[config.mk]
export PLATFORM = ihp-sg13g2
export DESIGN_NAME = pipe_stage_reg_flat
export DESIGN_NICKNAME = d
export VERILOG_FILES = /design/src/rtl/pipe_pkg.sv /design/src/rtl/pipe_stage_reg_if.sv /design/src/rtl/pipe_stage_stats.sv /design/src/rtl/pipe_stage_reg.sv /design/src/flat_wrapper.sv
export SDC_FILE = /design/constraint.sdc
export NUM_CORES = 1
export LEC_CHECK = 0
export BUFFER_PORTS_ARGS = -buffer_cell sg13g2_buf_2
export CORE_ASPECT_RATIO = 1.1
export CORE_MARGIN = 22
export CORE_UTILIZATION = 25
export CTS_CLUSTER_SIZE = 8
export DETAILED_ROUTE_END_ITERATION = 7
export PLACE_DENSITY = 0.5
export SYNTH_ARGS = -nofsm -noshare
export SYNTH_HDL_FRONTEND = slang
export SYNTH_SLANG_ARGS = --single-unit
[constraint.sdc]
create_clock -name CLK -period 2.7 [get_ports CLK]
set_clock_uncertainty 0.05 [all_clocks]
set_input_delay 0.54 -clock CLK [delete_from_list [all_inputs] [get_ports CLK]]
set_output_delay 0.54 -clock CLK [all_outputs]
set_load 0.02 [all_outputs]
[src/rtl/pipe_pkg.sv]
// Shared constants for the 5-stage core pipeline registers.
// RV_NOP is the bubble value for the IF/ID instruction field.
package pipe_pkg;

  localparam int XLEN    = 32;
  localparam int STATS_W = 16;

  // Canonical RISC-V NOP: addi x0, x0, 0
  localparam logic [31:0] RV_NOP = 32'h0000_0013;

  // Per-stage payload widths (PC + instruction, operands, results, writeback).
  localparam int IFID_W  = 2 * XLEN;
  localparam int IDEX_W  = 4 * XLEN + 32;
  localparam int EXMEM_W = 3 * XLEN + 10;
  localparam int MEMWB_W = 2 * XLEN + 7;

  // Number of held entries given the two valid flags.
  function automatic logic [1:0] occ_count(input logic a, input logic b);
    return {1'b0, a} + {1'b0, b};
  endfunction

endpackage

[src/rtl/pipe_stage_reg_if.sv]
// Handshake bundle for one pipeline stage register: upstream valid/ready/data,
// downstream valid/ready/data and the occupancy status.
// PIPE_STAGE_STATS_EN adds the bubble/stall counter outputs.
interface pipe_stage_reg_if #(
  parameter int WIDTH = 32
);
  logic             in_valid;
  logic             in_ready;
  logic [WIDTH-1:0] in_data;
  logic             out_valid;
  logic             out_ready;
  logic [WIDTH-1:0] out_data;
  logic [1:0]       occupancy;
`ifdef PIPE_STAGE_STATS_EN
  logic [15:0]      bubble_cnt;
  logic [15:0]      stall_cnt;
`endif

  // Environment side: drives the upstream word and the downstream ready.
  modport master (
    output in_valid, in_data, out_ready,
    input  in_ready, out_valid, out_data, occupancy
`ifdef PIPE_STAGE_STATS_EN
    , input bubble_cnt, stall_cnt
`endif
  );

  // Stage side: the pipeline register itself.
  modport slave (
    input  in_valid, in_data, out_ready,
    output in_ready, out_valid, out_data, occupancy
`ifdef PIPE_STAGE_STATS_EN
    , output bubble_cnt, stall_cnt
`endif
  );
endinterface

[src/rtl/pipe_stage_stats.sv]
// Saturating bubble / stall counters for a pipeline stage register.
// Cleared only by CLR_N; the flush edge itself is not counted.
module pipe_stage_stats
  import pipe_pkg::*;
(
  input  logic               CLK,
  input  logic               CLR_N,
  input  logic               FLUSH,
  input  logic               out_valid,
  input  logic               out_ready,
  output logic [STATS_W-1:0] bubble_cnt,
  output logic [STATS_W-1:0] stall_cnt
);

  logic [STATS_W-1:0] bubble_cnt_reg;
  logic [STATS_W-1:0] stall_cnt_reg;

  // Count empty-output and blocked-output cycles, holding at all-ones.
  always_ff @(posedge CLK or negedge CLR_N) begin
    if (!CLR_N) begin
      bubble_cnt_reg <= '0;
      stall_cnt_reg  <= '0;
    end else if (!FLUSH) begin
      if (!out_valid && (bubble_cnt_reg != '1))
        bubble_cnt_reg <= bubble_cnt_reg + STATS_W'(1);
      if (out_valid && !out_ready && (stall_cnt_reg != '1))
        stall_cnt_reg <= stall_cnt_reg + STATS_W'(1);
    end
  end

  assign bubble_cnt = bubble_cnt_reg;
  assign stall_cnt  = stall_cnt_reg;

endmodule

[src/rtl/pipe_stage_reg.sv]
// Inter-stage pipeline register with valid/ready handshake and a 2-entry
// skid buffer (main + skid), so in_ready depends only on local state.
// FLUSH squashes both entries. Optional macro: PIPE_STAGE_STATS_EN.
module pipe_stage_reg
  import pipe_pkg::*;
#(
  parameter int               WIDTH     = XLEN,
  parameter logic [WIDTH-1:0] RESET_VAL = {WIDTH{1'b0}}
) (
  input  logic                  CLK,
  input  logic                  CLR_N,
  input  logic                  FLUSH,
  pipe_stage_reg_if.slave       bus
);

  logic [WIDTH-1:0] main_data_reg;
  logic             main_valid_reg;
  logic [WIDTH-1:0] skid_data_reg;
  logic             skid_valid_reg;

  logic acc;
  logic pop;

  // in_ready comes straight from the skid flag: no combinational path
  // from out_ready back to the upstream stage.
  assign acc = bus.in_valid & ~skid_valid_reg;
  assign pop = main_valid_reg & bus.out_ready;

  // Main/skid update; data registers only load on real transfer events.
  always_ff @(posedge CLK or negedge CLR_N) begin
    if (!CLR_N) begin
      main_valid_reg <= 1'b0;
      skid_valid_reg <= 1'b0;
      main_data_reg  <= RESET_VAL;
      skid_data_reg  <= RESET_VAL;
    end else if (FLUSH) begin
      main_valid_reg <= 1'b0;
      skid_valid_reg <= 1'b0;
      main_data_reg  <= RESET_VAL;
      skid_data_reg  <= RESET_VAL;
    end else if (!main_valid_reg || pop) begin
      if (skid_valid_reg) begin
        main_data_reg  <= skid_data_reg;
        main_valid_reg <= 1'b1;
        if (acc) begin
          skid_data_reg <= bus.in_data;
        end else begin
          skid_valid_reg <= 1'b0;
        end
      end else if (acc) begin
        main_data_reg  <= bus.in_data;
        main_valid_reg <= 1'b1;
      end else begin
        main_valid_reg <= 1'b0;
      end
    end else if (acc) begin
      skid_data_reg  <= bus.in_data;
      skid_valid_reg <= 1'b1;
    end
  end

  assign bus.in_ready  = ~skid_valid_reg;
  assign bus.out_valid = main_valid_reg;
  assign bus.out_data  = main_data_reg;
  assign bus.occupancy = occ_count(main_valid_reg, skid_valid_reg);

`ifdef PIPE_STAGE_STATS_EN
  pipe_stage_stats u_stats (
    .CLK        (CLK),
    .CLR_N      (CLR_N),
    .FLUSH      (FLUSH),
    .out_valid  (main_valid_reg),
    .out_ready  (bus.out_ready),
    .bubble_cnt (bus.bubble_cnt),
    .stall_cnt  (bus.stall_cnt)
  );
`endif

endmodule

[src/flat_wrapper.sv]
// flat-port wrapper written by rule: the top's interface ports become plain ports
module pipe_stage_reg_flat import pipe_pkg::*;
#(
  parameter int               WIDTH     = XLEN,
  parameter logic [WIDTH-1:0] RESET_VAL = {WIDTH{1'b0}}
)
  (CLK, CLR_N, FLUSH, bus_in_valid, bus_in_data, bus_out_ready, bus_in_ready, bus_out_valid, bus_out_data, bus_occupancy);
  pipe_stage_reg_if #(.WIDTH(WIDTH)) bus_i ();
  input  logic CLK;
  input  logic CLR_N;
  input  logic FLUSH;
  input wire logic [$bits(bus_i.in_valid)-1:0] bus_in_valid;
  input wire logic [$bits(bus_i.in_data)-1:0] bus_in_data;
  input wire logic [$bits(bus_i.out_ready)-1:0] bus_out_ready;
  output wire logic [$bits(bus_i.in_ready)-1:0] bus_in_ready;
  output wire logic [$bits(bus_i.out_valid)-1:0] bus_out_valid;
  output wire logic [$bits(bus_i.out_data)-1:0] bus_out_data;
  output wire logic [$bits(bus_i.occupancy)-1:0] bus_occupancy;
  assign bus_i.in_valid = bus_in_valid;
  assign bus_i.in_data = bus_in_data;
  assign bus_i.out_ready = bus_out_ready;
  assign bus_in_ready = bus_i.in_ready;
  assign bus_out_valid = bus_i.out_valid;
  assign bus_out_data = bus_i.out_data;
  assign bus_occupancy = bus_i.occupancy;
  pipe_stage_reg #(.WIDTH(WIDTH), .RESET_VAL(RESET_VAL)) u_core (.CLK(CLK), .CLR_N(CLR_N), .FLUSH(FLUSH), .bus(bus_i));
endmodule
Word-level counts from Yosys, hierarchy flattened:

Cells that the tools add are included.

* register bits: 66
* bits of input ports: 37
* output and inout bits: 36

* $add $sub $neg: 1
* equal/unequal tests: 1
* mux-type cells: 16
* bitwise logic cells: 3
* reductions and logical operators: 6

Operators with widths (number)
* $mux W32: 8
* $mux W1: 8
* $reduce_bool A3 Y1: 2
* $ne A3 B2 Y1 const B: 1
* $add A1 B1 Y2: 1
* $and A1 B1 Y1: 2
* $reduce_and A2 Y1: 1
* $reduce_bool A2 Y1: 1
* $logic_not A1 Y1: 1
* $logic_or A1 B1 Y1: 1
* $not A1 Y1: 1

Logic depth before layout (Yosys ltp):

* depth in word-level cells: 6
* mapped depth: 7
* mapped depth without buffers: 3

Worst setup path after synthesis:

OpenSTA, ideal clock, no wires.

* path kind: reg-to-output
* start: register u_core.skid_valid_reg
* end: output bus_occupancy[0]
* arrival time: 0.693 ns
* required time: 2.110 ns
* path slack: 1.417 ns
* cell stages (with the launch flop): 4
* cells stage by stage: dfrbpq_1 > buf_8 > buf_1 > xor2_1

* longest elaborated chain between the ends: 1

RTL lines
* from (decl): RTL line pipe_stage_reg.sv:19 `logic skid_valid_reg;`
* from (signal assigned): RTL line pipe_stage_reg.sv:33 `skid_valid_reg <= 1'b0;`
* from (signal assigned): RTL line pipe_stage_reg.sv:38 `skid_valid_reg <= 1'b0;`
* from (signal assigned): RTL line pipe_stage_reg.sv:48 `skid_valid_reg <= 1'b0;`
* $add A1 B1 Y2: RTL line pipe_pkg.sv:19 `return {1'b0, a} + {1'b0, b};`
* to (decl): RTL line flat_wrapper.sv:18 `output wire logic [$bits(bus_i.occupancy)-1:0] bus_occupancy;`

No other way between the ends.

Worst setup path in the final report:

Ends and elaborated chain as after synthesis.

==> reports/qor.csv <==
metric;value;unit
Max rail drop VDD;4342;uV
via count of the first global-routing pass;2939;
max-fanout violation count;1;
clock period minus worst slack;1.635;ns
H-Tree Depth;4;
synthesized instance count;337;
clock sink total;66;
synthesized flop and latch total;66;
Final Max Tran Viols;0;
critical path endpoint category;output pin;
Filler cells;1553;
Seq/Total Area, Yosys;54.66;%
cts bufs inserted;17;
gr ovfl total;0;
WL final;13540;um
crit share post-route;60.55;%
Slew headroom;88.51;%
# setup viols final;0;
Post-Syn Area;0.005915;sq mm
first-pass GRT wire length;20570;um
RSZ-0062 raised after global routing;no;
Max Fclk;611.7;MHz
P&R area growth vs syn;25.31;%
wire per inst;29.62;um
CP startpoint kind;flip-flop;
run status;complete, but fails checks;
die area;0.03915;sq mm
clock slew at reported path FFs;0.03;ns
CTS tree;built;
failing checks;fanout limit;
width of the die;190.7;um
setup repair bufs after CTS;0;
core area;0.02324;sq mm
Core Rows;42;
CP Max Fanout;7;
vias per cell;6.031;
Final Hold Vio Count;0;
Clk Latency, worst-skew pair;0.29;ns
IO Pins;73;
final setup TNS;0;ns
PortBufs;72;
die height;205.3;um
GRT Resource Usage Total;4.778;%
DRT antenna net count;0;
antenna cells;0;
post-detail-place hpwl;10450;um
Critical Path AT;1.04;ns
1st-iter DRT viols;155;
DR vias;2756;
antenna violations before repair;0;
critical path type;reg -> out;
PD cells;385.0;mW/mm^2
post-layout util;31.89;%
hold_ws;0.2446;ns
fin nets;482;
YS warnings;1;
average size of a mapped cell;17.55;sq um
CTS max path bufs;2;
distinct cell type count after synthesis;17;
Initial Util;25.45;%
Pre-antenna DRT Iters;4;
Max Cap Violations;0;
post-cts sizing count;0;
GPL Wtd Cong;0.4994;
Hold Buf Count CTS;0;
Req. time, crit path;2.11;ns
worst slew pin tran;0.2880;ns
HP Class;reg -> reg;
Root Buffer;buf_8;
Tap Count;0;
maximum number of pins on one net before global-route repair;17;
leakage;1025;nW
syn nets;374;
DRC Markers;0;
fraction of layout cells with a size suffix above 1;19.91;%
-- per-stage QoR --
stage | instance area [sq um] | std cells | setup slack, ns | power, W
global route | 7412 | 457 | 0.9718 | 0.002943
CTS | 7412 | 457 | 1.047 | 0.002875
detailed placement | 6586 | 426 | 0.9395 | 0.001601
finish | 7412 | 457 | 1.065 | 0.002853
global placement | 6586 | 426 | 1.010 | 0.001601
floorplan | 5915 | 337 | 1.417 | 0.001513
-- cells in the mapped netlist (all sizes together) --
| master | instances | area share (%) |
|---|---|---|
| buf | 34 | 6.0 |
| inv | 67 | 6.2 |
| dfrbpq | 66 | 55 |
| nor2b | 2 | 0.31 |
| or2 | 1 | 0.15 |
| a21oi | 1 | 0.15 |
| nand4 | 64 | 12 |
| mux2 | 32 | 9.8 |
| nor3 | 1 | 0.15 |
| nand2b | 1 | 0.15 |
| xor2 | 1 | 0.25 |
| o21ai | 64 | 9.8 |
| and2 | 1 | 0.15 |
| a21o | 2 | 0.43 |
-- layout make-up --
cell class              instances  area, sq um  area share (%)
flip-flops and latches         66         3233           43.62
multi-input cells             170         1961           26.46
repair buffers                123         1027           13.86
clock buffers                  17        749.3           10.11
inverters                      67        364.7           4.920
clock inverters                14        76.20           1.028
-- path summary, 6_finish.rpt --
kind                                         start  slack (ns)                  endpoint  depth (start not counted)
setup / recovery             u_core.skid_valid_reg        1.07          bus_occupancy[0]                          3
hold reg to reg            u_core.bus.out_data[23]        0.24   u_core.bus.out_data[23]                          2
min in group asynchronous                    CLR_N        0.44    u_core.bus.out_data[8]                          1
hold / removal             u_core.bus.out_data[23]        0.24   u_core.bus.out_data[23]                          2
setup reg to reg             u_core.skid_valid_reg        1.23   u_core.bus.out_data[18]                          6
max in group asynchronous                    CLR_N        1.56  u_core.skid_data_reg[29]                          4
-- placed cells by master, fill, tap and decap left out --
cell type / count
nor3_1: 1
nor2b_1: 2
inv_1: 81
buf_1: 49
o21ai_1: 64
a21o_1: 2
buf_2: 74
and2_1: 1
xor2_1: 1
or2_1: 1
nand4_1: 64
mux2_1: 32
a21oi_1: 1
buf_16: 16
dfrbpq_1: 66
nand2b_1: 1
buf_8: 1
-- routing by layer --
metal | vias up | wire length, um | GRT usage (%)
Metal3 | 63 | 6389 | 7.739
Metal5 | - | 0 | 0
Metal2 | 1254 | 6882 | 11.83
Metal4 | 0 | 267 | 0
Metal1 | 1439 | - | -
-- cell families (layout without fill, tap and decap cells) --
| logic type | count (synthesis) | in the layout | share of synthesized area, % |
|---|---|---|---|
| AO/OA/AOI/OAI | 67 | 67 | 10.40 |
| XOR/XNOR | 1 | 1 | 0.2454 |
| buffers and inverters | 101 | 221 | 12.18 |
| flip-flops | 66 | 66 | 54.66 |
| multiplexers | 32 | 32 | 9.816 |
| AND/OR/NAND/NOR | 70 | 70 | 12.70 |
-- worst max-delay path, stage by stage, from the launching register on --
cell and delay, ns:
dfrbpq_1 0.27, buf_1 0.21, xor2_1 0.15, buf_2 0.12
-- where the power goes --
part           internal, W  switching, W
Clock             0.000900      0.000365
Combinational    0.0000738      0.000120
Sequential         0.00138     0.0000146
No activity file was read; power rests on OpenSTA's default activity.
